`src/rtl/top_without_bc.sv`:
```
// ============================================================================
// top_without_bc : N-bit ripple-carry add/subtract with registered outputs
// Optional macro ADDER_OVF_EN adds a registered signed-overflow output pin_ovf.
// Revision: 1.0
// ============================================================================
`default_nettype none

module full_adder_cell (
    input  logic a,
    input  logic b,
    input  logic ci,
    output logic s,
    output logic co
);
    assign s  = a ^ b ^ ci;
    assign co = (a & b) | (ci & (a ^ b));
endmodule

module top_without_bc #(
    parameter int N = 16
) (
    input  logic         pin_clk,
    input  logic         pin_rst_n,
    input  logic [N-1:0] pin_a,
    input  logic [N-1:0] pin_b,
    input  logic         pin_cin,
    input  logic         pin_sel,
    output logic [N-1:0] pin_sum,
    output logic         pin_co
`ifdef ADDER_OVF_EN
    ,
    output logic         pin_ovf
`endif
);
    logic [N-1:0] w_b_eff;
    logic [N:0]   w_c;
    logic [N-1:0] w_s;

    // Subtract is A + ~B + ~cin, so both B and the carry-in are inverted by sel.
    assign w_b_eff = pin_b ^ {N{pin_sel}};
    assign w_c[0]  = pin_cin ^ pin_sel;

    generate
        for (genvar i = 0; i < N; i++) begin : g_cell
            full_adder_cell u_fa (
                .a  (pin_a[i]),
                .b  (w_b_eff[i]),
                .ci (w_c[i]),
                .s  (w_s[i]),
                .co (w_c[i+1])
            );
        end
    endgenerate

    always_ff @(posedge pin_clk) begin
        if (!pin_rst_n) begin
            pin_sum <= '0;
            pin_co  <= 1'b0;
        end else begin
            pin_sum <= w_s;
            pin_co  <= w_c[N];
        end
    end

`ifdef ADDER_OVF_EN
    always_ff @(posedge pin_clk) begin
        if (!pin_rst_n) begin
            pin_ovf <= 1'b0;
        end else begin
            pin_ovf <= w_c[N] ^ w_c[N-1];
        end
    end
`endif

endmodule

`default_nettype wire

```
`config.mk`:
```
export PLATFORM = ihp-sg13g2
export DESIGN_NAME = top_without_bc
export DESIGN_NICKNAME = d
export VERILOG_FILES = /design/src/rtl/top_without_bc.sv
export SDC_FILE = /design/constraint.sdc
export NUM_CORES = 1
export LEC_CHECK = 0
export ABC_CLOCK_PERIOD_IN_PS = 2700
export BUFFER_PORTS_ARGS = -buffer_cell sg13g2_buf_2
export CORE_MARGIN = 20
export CORE_UTILIZATION = 45
export CTS_CLUSTER_DIAMETER = 60
export CTS_CLUSTER_SIZE = 5
export DETAILED_ROUTE_END_ITERATION = 8
export MAX_ROUTING_LAYER = Metal4
export PLACE_DENSITY = 0.64
export SKIP_CTS_REPAIR_TIMING = 1
export SKIP_LAST_GASP = 1
export SYNTH_ARGS = -nofsm -noshare
export SYNTH_HDL_FRONTEND = slang
export SYNTH_SLANG_ARGS = --single-unit
export TNS_END_PERCENT = 100
```
`constraint.sdc`:
```
create_clock -name pin_clk -period 2.7 [get_ports pin_clk]
set_input_delay 0.405 -clock pin_clk [delete_from_list [all_inputs] [get_ports pin_clk]]
set_output_delay 0.405 -clock pin_clk [all_outputs]
set_load 0.005 [all_outputs]
```
# Word level (Yosys, flattened, before mapping)
# Cells that the tools add are included.
# W data, S select, Z words.
[word_totals] reg_bits=17 latchBits=0 mem_bits_rw=0 romBits=0 input_bits=36 output_inout_bits=17 word_cells=84 memories=0
[classes] add_sub_neg=0 multipliers=0 div_mod_pow=0 n_lt_le_gt_ge=0 n_eq_ne=0 shifts=0 n_mux=0 bitwise_logic=82 n_reduce_logical=0
[op_table] operator="$xor A1 B1 Y1" count=33
[op_table] operator="$and A1 B1 Y1" count=32
[op_table] operator="$or A1 B1 Y1" count=16
[op_table] operator="$xor A16 B16 Y16" count=1

# Longest topological paths before layout
# Gate-level depths: netlist of the first run.
[logic_depth] word_depth=34 ltp_mapped=13 mapped_depth_nobuf=12

# Cells and area by module
# A second synthesis of the first run with hierarchy kept.
[hier_totals] cells_unflattened=135 hier_area_um2=2182.7
[modules_own_cells] mod="top_without_bc" instances=1 cells_per_inst=55 area_each_um2=1340.8 seq_area_each_um2=832.8
[modules_own_cells] mod="full_adder_cell" instances=16 cells_per_inst=5 area_each_um2=52.6 seq_area_each_um2=0.0

# Least setup slack after synthesis of the first run
# Ideal clock, no wire load.
[synth_timing] kind="input -> register" startpoint="in pin_b[0]" endpoint="reg pin_sum[13]" setup_time_ns=0.122 t_arrival_ns=1.946 required_time_ns=2.578 setup_slack_ns=0.633 cell_stages=12 path_buffers=0 cell_sequence="or2_1 > a221oi_1 > or3_1 > nand3_1 > a22oi_1 > nor3_2 > a221oi_1 > or3_2 > o21ai_1 > a21o_1 > mux2_1 > mux2_1"
[synth_between] elab_chain_len=29 word_cells_on_any_way=30 cone_classes="30 x bitwise"
[synth_lines] element="start: declaration" line_no="25" rtl="input logic [N-1:0] pin_b,"
[synth_lines] element="$xor A16 B16 Y16 *" line_no="40" rtl="assign w_b_eff = pin_b ^ {N{pin_sel}};"
[synth_lines] element="$xor A1 B1 Y1" line_no="16" rtl="assign co = (a & b) | (ci & (a ^ b));"
[synth_lines] element="$and A1 B1 Y1" line_no="16"
[synth_lines] element="$or A1 B1 Y1 *" line_no="16"
[synth_lines] element="$and A1 B1 Y1 *" line_no="16"
[synth_lines] element="$or A1 B1 Y1 *" line_no="16"
[synth_lines] element="$and A1 B1 Y1 *" line_no="16"
[synth_lines] element="$or A1 B1 Y1 *" line_no="16"
[synth_lines] element="[... 13 more ...]"
[synth_lines] element="$or A1 B1 Y1 *" line_no="16"
[synth_lines] element="$and A1 B1 Y1 *" line_no="16"
[synth_lines] element="$or A1 B1 Y1 *" line_no="16"
[synth_lines] element="$and A1 B1 Y1 *" line_no="16"
[synth_lines] element="$or A1 B1 Y1 *" line_no="16"
[synth_lines] element="$and A1 B1 Y1 *" line_no="16"
[synth_lines] element="$or A1 B1 Y1 *" line_no="16"
[synth_lines] element="$xor A1 B1 Y1 *" line_no="15" rtl="assign s = a ^ b ^ ci;"
[synth_lines] element="end signal: assignment" line_no="60" rtl="pin_sum <= w_s;"
[synth_lines] element="end: declaration" line_no="28" rtl="output logic [N-1:0] pin_sum,"
# Every way passes the cells marked *; elsewhere a longest branch is shown, timed or not.
# A chain may end at the register's enable or synchronous reset.

# Worst setup path after layout of the first run
[layout_timing] startpoint="in pin_b[0]" endpoint="reg pin_co"
[layout_between] elab_chain_len=34 word_cells_on_any_way=35 cone_classes="35 x bitwise"
[layout_lines] element="$xor A16 B16 Y16 *" line_no="40"
[layout_lines] element="$xor A1 B1 Y1" line_no="16"
[layout_lines] element="$and A1 B1 Y1" line_no="16"
[layout_lines] element="$or A1 B1 Y1 *" line_no="16"
[layout_lines] element="$and A1 B1 Y1 *" line_no="16"
[layout_lines] element="$or A1 B1 Y1 *" line_no="16"
[layout_lines] element="$and A1 B1 Y1 *" line_no="16"
[layout_lines] element="$or A1 B1 Y1 *" line_no="16"
[layout_lines] element="[... 18 more ...]"
[layout_lines] element="$and A1 B1 Y1 *" line_no="16"
[layout_lines] element="$or A1 B1 Y1 *" line_no="16"
[layout_lines] element="$and A1 B1 Y1 *" line_no="16"
[layout_lines] element="$or A1 B1 Y1 *" line_no="16"
[layout_lines] element="$and A1 B1 Y1 *" line_no="16"
[layout_lines] element="$or A1 B1 Y1 *" line_no="16"
[layout_lines] element="$and A1 B1 Y1 *" line_no="16"
[layout_lines] element="$or A1 B1 Y1 *" line_no="16"
[layout_lines] element="end signal: assignment" line_no="61" rtl="pin_co <= w_c[N];"
[layout_lines] element="end: declaration" line_no="29" rtl="output logic pin_co"
# Marks and branches as above.

==> results.txt, run 1 <==
Max Buffers Root-to-Sink: 2
main combinational cell family by area after synthesis: simple AND/OR/NAND/NOR gates
final hold violation count: 0
routed via count: 2198
status: completed
clock-pin slew on the worst setup and hold paths: 40 ps
hold slack: 412 ps
H-tree Lvls: 2
Synth cell types: 35
Mapped Cells: 305
# DRC: 0
I/O pin total: 53
cell chain of the critical path: buf_2, or2_1, a221oi_1, or3_1, nand3_1, a22oi_1, nor3_2, a221oi_1, nor3_1, a21o_1, nor2_2, o21ai_1, a221oi_1
Final WS setup: 440 ps
GP Congestion: 0.626
CTS Root Cell: buf_4
Port Buf Inserts: 52
most frequent cell after synthesis: nor2_1
critical path data arrival time: 2310 ps
die height: 131 µm
Setup violations, final: 0
global route total overflow: 0
Place WS: 290 ps
Synth Cell Area: 3720 µm²
CP most frequent cell: a221oi_1
worst relative slew slack: 88.2%
Via density: 5.75
post-synth top area share: 22.4%
slew at the pin closest to its max-slew limit: 297 ps
CORE AREA: 7890 µm²
largest net degree at the start of global routing: 9
Pleak: 0.231 µW
nets: 417
Max Clk Rate: 443 MHz
Critical Path RT: 2750 ps
post-route setup TNS: 0 ps
CTS Buf Count: 5
Area contributors post-synth: dfrbpq_1, xnor2_1, o21ai_1, nor2_1, xor2_1
simple-gate share of the synthesized area: 35.2%
DP Wirelength: 6.39 mm
Layout area overhead: 17.9%
XOR/XNOR Fraction of Synth Area: 15.2%
Crit-path slowest cell: a221oi_1
RSZ-0062 raised after global routing: false
pwr/cell area: 184 nW/µm²
first drt pass iteration count: 4
max-fanout violation count: 0
Slew Viols, Final: 0
Chip Width: 131 µm
Synth Warn #: 1
post-synthesis mux area share: 2.44%
CTS tree: done
DIE AREA: 17200 µm²
final worst-path cycle share: 83.7%
n_taps: 0
Total GRT Usage: 8.74%
Synth Register Bits: 17
drt total wl: 7.61 mm
clock sink total: 17
CP max FO: 8
Initial Utilization: 47.2%
Seq/Total Area, Yosys: 22.4%
Worst IR Drop VDD: 2020 µV
num rows: 23
first-pass GRT wire length: 12.8 mm
Diodes inserted: 0
Setup Crit Path Kind: input pin to register
leading cell types by count after synthesis: nor2_1, o21ai_1, xnor2_1
initial antenna violation count: 0
syn_area_per_cell: 12.2 µm²
largest area contributor in the netlist: dfrbpq_1
max cap viols: 0
Synth Flop Type: dfrbpq_1
Min-Delay Path Class: input pin to register
ratio of cells with drive above 1 in the final layout: 17.5%
drt first-iter violations: 87
Avg WL per Cell: 19.9 µm
CP startpoint kind: input pin
Setup crit end kind: register
vias in the first global route: 2255
CP peak stage delay: 200 ps
minimum clock period after layout: 2260 ps
post-synthesis compound-gate area fraction: 19.1%
Routed Antenna Nets: 0
[cell type report]
| cell class | count | area (µm²) |
|---|---|---|
| clock buffers | 5 | 72.6 |
| clock inverters | 3 | 16.3 |
| fillers | 501 | 3500 |
| inverters | 20 | 111 |
| multi-input cells | 257 | 2680 |
| flip-flops and latches | 17 | 833 |
| tie cells | 17 | 123 |
| repair buffers | 63 | 553 |
[cell usage in the layout (no fill, tap or decap), types with 13 or more instances in the layout]
master | Yosys | final
inv_1 | 19 | 22
nor2_1 | 28 | 28
xnor2_1 | 26 | 26
buf_2 | 3 | 53
nand3_1 | 18 | 18
nand2_1 | 23 | 23
dfrbpq_1 | 17 | 17
o21ai_1 | 27 | 27
xor2_1 | 13 | 13
tiehi | 1 | 17
a21oi_1 | 20 | 20
nand4_1 | 13 | 13
[registers in the layout (all words and copies together) (netlist names)]
signal   flops
pin_co       1
pin_sum     16
[layer usage]
| metal | track usage (%) | routed length [µm] | vias up |
|---|---|---|---|
| Metal1 | - | - | 1210 |
| Metal2 | 16.3 | 4110 | 958 |
| Metal3 | 9.66 | 3380 | 30 |
| Metal4 | 0 | 117 | 0 |
| Metal5 | - | 0 | - |
[worst max-delay path, delay by kind of cell]
kind                   cells  cell delay [ps]
AOI/OAI and AO/OA          6              970
buffers and inverters      1              100
and+or+nand+nor            6              830
[report_power, final]
group	internal, µW	total, µW	switching (µW)
Sequential	390	396	5.28
Clock	71.3	132	60.7
Combinational	128	280	151
Total	590	808	217
[per-stage QoR]
step	area, µm²	instances	utilization [%]	power [µW]
6_report	4390	382	55.6	808
5_1_grt	4390	382	55.6	862
4_1_cts	4390	382	55.6	816
3_5_place_dp	4300	374	54.5	680
3_3_place_gp	4300	374	54.5	678
2_1_floorplan	3840	321	-	583
[cell families after synthesis]
group / count (synthesis)
AND/OR/NAND/NOR: 143
multiplexers: 5
AO/OA/AOI/OAI: 70
buffers and inverters: 30
flip-flops: 17
other: 1
XOR/XNOR: 39
[path summary, 6_finish.rpt]
path	startpoint	slack [ps]	depth (start not counted)	to
max	pin_b[0]	440	13	pin_co
min	pin_rst_n	410	3	pin_co
Power figures use the tool's default switching activity.
==> run 2, diff against run 1 <==
--- a/config.mk
+++ b/config.mk
@@ -5,7 +5,7 @@
 export SDC_FILE = /design/constraint.sdc
 export NUM_CORES = 1
 export LEC_CHECK = 0
-export ABC_CLOCK_PERIOD_IN_PS = 2700
+export ABC_CLOCK_PERIOD_IN_PS = 2000
 export BUFFER_PORTS_ARGS = -buffer_cell sg13g2_buf_2
 export CORE_MARGIN = 20
 export CORE_UTILIZATION = 45
@@ -13,7 +13,7 @@
 export CTS_CLUSTER_SIZE = 5
 export DETAILED_ROUTE_END_ITERATION = 8
 export MAX_ROUTING_LAYER = Metal4
-export PLACE_DENSITY = 0.64
+export PLACE_DENSITY = 0.67
 export SKIP_CTS_REPAIR_TIMING = 1
 export SKIP_LAST_GASP = 1
 export SYNTH_ARGS = -nofsm -noshare
==> constraint.sdc (replaced) <==
create_clock -name pin_clk -period 2 [get_ports pin_clk]
set_input_delay 0.3 -clock pin_clk [delete_from_list [all_inputs] [get_ports pin_clk]]
set_output_delay 0.3 -clock pin_clk [all_outputs]
set_load 0.005 [all_outputs]
==> results.txt, run 2 (synthesis results as in run 1) <==
status: finished, violations left
failing checks: setup timing
critical path data arrival time: 2100 ps
minimum clock period after layout: 2040 ps
Pleak: 0.195 µW
Avg WL per Cell: 18.4 µm
H-tree Lvls: 2
max-fanout violation count: 0
Layout area overhead: 37.2%
hold endpoint: pin_co
GP Congestion: 0.616
I/O pin total: 53
drt total wl: 8.39 mm
worst relative slew slack: 89.4%
die height: 131 µm
Largest regs: pin_sum x16, pin_co x1
first drt pass iteration count: 4
CTS Buf Count: 5
Port Buf Inserts: 52
Via density: 5.43
Worst IR Drop VDD: 2640 µV
initial antenna violation count: 0
num rows: 23
n_taps: 0
# DRC: 0
CORE AREA: 7890 µm²
Chip Width: 131 µm
Post-DP Area: 4740 µm²
DP Wirelength: 6.94 mm
Initial Utilization: 47.2%
drt first-iter violations: 121
Final WS setup: -42.0 ps
slew at the pin closest to its max-slew limit: 267 ps
most frequent cells in the layout: buf_1, buf_2, nor2_1
max reg flops: 16
ratio of cells with drive above 1 in the final layout: 19.6%
RSZ-0062 raised after global routing: true
commonest non-fill, non-tap cell in the layout: buf_1
CP startpoint kind: input pin
max cap viols: 0
first-pass GRT wire length: 13.6 mm
Total GRT Usage: 9.30%
pwr/cell area: 228 nW/µm²
Setup Crit Path Kind: input pin to register
largest net degree at the start of global routing: 9
largest reg by FF count: pin_sum
routed via count: 2469
CP max FO: 6
Diodes inserted: 0
CTS tree: done
post-route setup TNS: -131 ps
Slew Viols, Final: 0
DIE AREA: 17200 µm²
worst hold path startpoint: pin_rst_n
final worst-path cycle share: 102%
clock sink total: 17
Core Util, Final: 64.8%
Max Buffers Root-to-Sink: 2
clock-pin slew on the worst setup and hold paths: 40 ps
Layout fillers: 468
hold slack: 318 ps
Routed Antenna Nets: 0
Max Clk Rate: 490 MHz
CTS Root Cell: buf_4
Setup violations, final: 5
global route total overflow: 0
nets: 490
Min-Delay Path Class: input pin to register
vias in the first global route: 2438
cell area after layout: 5110 µm²
Setup crit end kind: register
final hold violation count: 0
worst hold stages: 3
Critical Path RT: 2060 ps
run 2: changes by cell type in the layout (fill, tap and decap cells not counted), sizes merged:
cell  before  now
buf       68  141
run 2: layer usage:
metal	vias up	share of wire [%]	track usage, %	routed length (µm)
Metal5	-	0	-	0
Metal3	63	41	9.66	3480
Metal4	0	4.2	0.327	352
Metal1	1364	-	-	-
Metal2	1042	54	17.8	4560
run 2: power breakdown:
group          switching, µW  internal (µW)  total (µW)
logic                    223            224         446
clock network           86.5           96.3         183
registers               7.73            527         535
total                    317            847        1160
run 2: how the worst max path moves through the flow:
stage                        start          end  slack [ps]  depth (start not counted)
after detailed placement   pin_cin       pin_co        -260                         14
final                      pin_cin  pin_sum[15]         -40                         17
after global routing       pin_cin  pin_sum[15]        -220                         17
after global placement    pin_b[0]       pin_co        -240                         14
after floorplan           pin_b[0]  pin_sum[13]          40                         12
after CTS                  pin_cin       pin_co         -70                         14
run 2: through the flow:
stage	setup WS, ps	cells	power [µW]
finish	-42.0	455	1160
global route	-219	455	1240
CTS	-71.0	439	1140
detailed placement	-257	431	956
global placement	-236	431	948
floorplan	37.5	321	787
run 2: area by class of cell:
| class | instances | area (µm²) | area share [%] |
|---|---|---|---|
| Clock inverter | 3 | 16.3 | 0.320 |
| Multi-Input combinational cell | 257 | 2730 | 53.4 |
| Inverter | 20 | 112 | 2.20 |
| Clock buffer | 5 | 72.6 | 1.42 |
| Timing Repair Buffer | 136 | 1220 | 23.9 |
| Sequential cell | 17 | 833 | 16.3 |
| Tie cell | 17 | 123 | 2.41 |
run 2: critical path, stage by stage:
cell and delay (ps):
buf_16 50, buf_2 80, nor2_2 30, buf_1 70, or3_1 160, a221oi_1 210
nand3_1 200, nand4_1 90, o21ai_1 130, a22oi_1 130, buf_1 100, nor3_2 40
a21o_1 150, nor2_2 120, buf_1 100, a21o_1 70, nand4_1 80
==> run 3, diff against run 2 <==
--- a/config.mk
+++ b/config.mk
@@ -5,7 +5,7 @@
 export SDC_FILE = /design/constraint.sdc
 export NUM_CORES = 1
 export LEC_CHECK = 0
-export ABC_CLOCK_PERIOD_IN_PS = 2000
+export ABC_CLOCK_PERIOD_IN_PS = 2400
 export BUFFER_PORTS_ARGS = -buffer_cell sg13g2_buf_2
 export CORE_MARGIN = 20
 export CORE_UTILIZATION = 45
@@ -13,9 +13,10 @@
 export CTS_CLUSTER_SIZE = 5
 export DETAILED_ROUTE_END_ITERATION = 8
 export MAX_ROUTING_LAYER = Metal4
-export PLACE_DENSITY = 0.67
+export PLACE_DENSITY = 0.64
 export SKIP_CTS_REPAIR_TIMING = 1
 export SKIP_LAST_GASP = 1
+export SLEW_MARGIN = 20
 export SYNTH_ARGS = -nofsm -noshare
 export SYNTH_HDL_FRONTEND = slang
 export SYNTH_SLANG_ARGS = --single-unit
==> constraint.sdc (replaced) <==
create_clock -name pin_clk -period 2.4 [get_ports pin_clk]
set_input_delay 0.36 -clock pin_clk [delete_from_list [all_inputs] [get_ports pin_clk]]
set_output_delay 0.36 -clock pin_clk [all_outputs]
set_load 0.005 [all_outputs]
==> results.txt, run 3 (synthesis results as in run 1) <==
status: completed
Port Buf Inserts: 52
Critical Path RT: 2470 ps
most frequent cells in the layout: buf_2, nor2_1, o21ai_1
# DRC: 0
CP max FO: 8
ratio of cells with drive above 1 in the final layout: 17.4%
Layout area overhead: 18.7%
Pleak: 0.230 µW
CTS Root Cell: buf_4
critical path's top delay family: compound AO/OA/AOI/OAI gates
Worst IR Drop VDD: 1540 µV
Largest regs: pin_sum x16, pin_co x1
slew at the pin closest to its max-slew limit: 273 ps
Diodes inserted: 0
CTS Buf Count: 5
Avg WL per Cell: 19.9 µm
GP Congestion: 0.623
Crit-path slowest cell: nor3_2
Chip Width: 131 µm
Min-Delay Path Class: input pin to register
Metal2 Wirelength: 4.12 mm
worst relative slew slack: 89.1%
max cap viols: 0
CORE AREA: 7890 µm²
first-pass GRT wire length: 12.6 mm
global route total overflow: 0
Routed Metal4 length: 179 µm
worst hold path startpoint: pin_rst_n
Buf/Inv on CP: 1
first drt pass iteration count: 4
DP Wirelength: 6.41 mm
I/O pin total: 53
drt total wl: 7.66 mm
DIE AREA: 17200 µm²
nets: 421
n_taps: 0
routed via count: 2203
minimum clock period after layout: 2150 ps
Setup crit end kind: register
max-fanout violation count: 0
hold endpoint: pin_co
max reg flops: 16
CP most frequent cell: o21ai_1
Setup violations, final: 0
H-tree Lvls: 2
Max Buffers Root-to-Sink: 2
CP peak stage delay: 250 ps
die height: 131 µm
post-route setup TNS: 0 ps
CP startpoint kind: input pin
clock-pin slew on the worst setup and hold paths: 40 ps
Layout fillers: 495
Routed Antenna Nets: 0
largest net degree at the start of global routing: 9
final hold violation count: 0
Final WS setup: 249 ps
final worst-path cycle share: 89.6%
cell chain of the critical path: buf_2, o21ai_1, a21oi_1, o21ai_1, a21o_1, a22oi_1, nor3_2, a221oi_1, or3_2, o21ai_1, a21o_1, mux2_1, mux2_1
Setup Crit Path Kind: input pin to register
routed wl Metal3: 3.37 mm
commonest non-fill, non-tap cell in the layout: buf_2
largest reg by FF count: pin_sum
Place WS: 75.8 ps
Max Clk Rate: 465 MHz
critical path data arrival time: 2220 ps
RSZ-0062 raised after global routing: false
CTS tree: done
Total GRT Usage: 8.66%
clock sink total: 17
Initial Utilization: 47.2%
vias in the first global route: 2274
Via density: 5.71
pwr/cell area: 206 nW/µm²
Slew Viols, Final: 0
worst hold stages: 3
initial antenna violation count: 0
num rows: 23
drt first-iter violations: 114
[run 3: final cells by class]
| cell class | instances | area, µm² | share of cell area [%] |
|---|---|---|---|
| clock buffers | 5 | 72.6 | 1.64 |
| clock inverters | 3 | 16.3 | 0.370 |
| inverters | 20 | 111 | 2.51 |
| multi-input cells | 257 | 2680 | 60.7 |
| flip-flops and latches | 17 | 833 | 18.9 |
| tie cells | 17 | 123 | 2.79 |
| repair buffers | 67 | 582 | 13.2 |
[run 3: per-stage QoR]
stage                     hold WS (ps)  total power (µW)  cell area (µm²)  std cells  utilization [%]
final                              369               911             4420        386             56.0
after global routing               358               968             4420        386             56.0
after CTS                          361               919             4420        386             56.0
after detailed placement           563               768             4330        378             54.9
after global placement             553               765             4330        378             54.9
after floorplan                    470               656             3840        321                -
[run 3: worst max-delay path by stage]
| stage | start | to | cells past startpoint |
|---|---|---|---|
| 3_3_place_gp | pin_a[0] | pin_sum[15] | 13 |
| 6_report | pin_a[0] | pin_sum[13] | 13 |
| 4_1_cts | pin_a[0] | pin_sum[15] | 13 |
| 2_1_floorplan | pin_b[0] | pin_sum[13] | 12 |
| 5_1_grt | pin_b[0] | pin_sum[15] | 13 |
| 3_5_place_dp | pin_a[0] | pin_sum[15] | 13 |
[run 3: report_power, final]
part           internal (µW)  total (µW)  switching [µW]
registers                439         445            5.99
logic                    146         317             171
clock network           80.2         149            68.2
total                    666         911             245
[run 3: layer usage]
| layer | track usage [%] | share of wire (%) | vias to the layer above |
|---|---|---|---|
| Metal5 | - | 0 | - |
| Metal4 | 0 | 2.3 | 0 |
| Metal3 | 9.88 | 44 | 34 |
| Metal2 | 15.7 | 54 | 946 |
| Metal1 | - | - | 1223 |
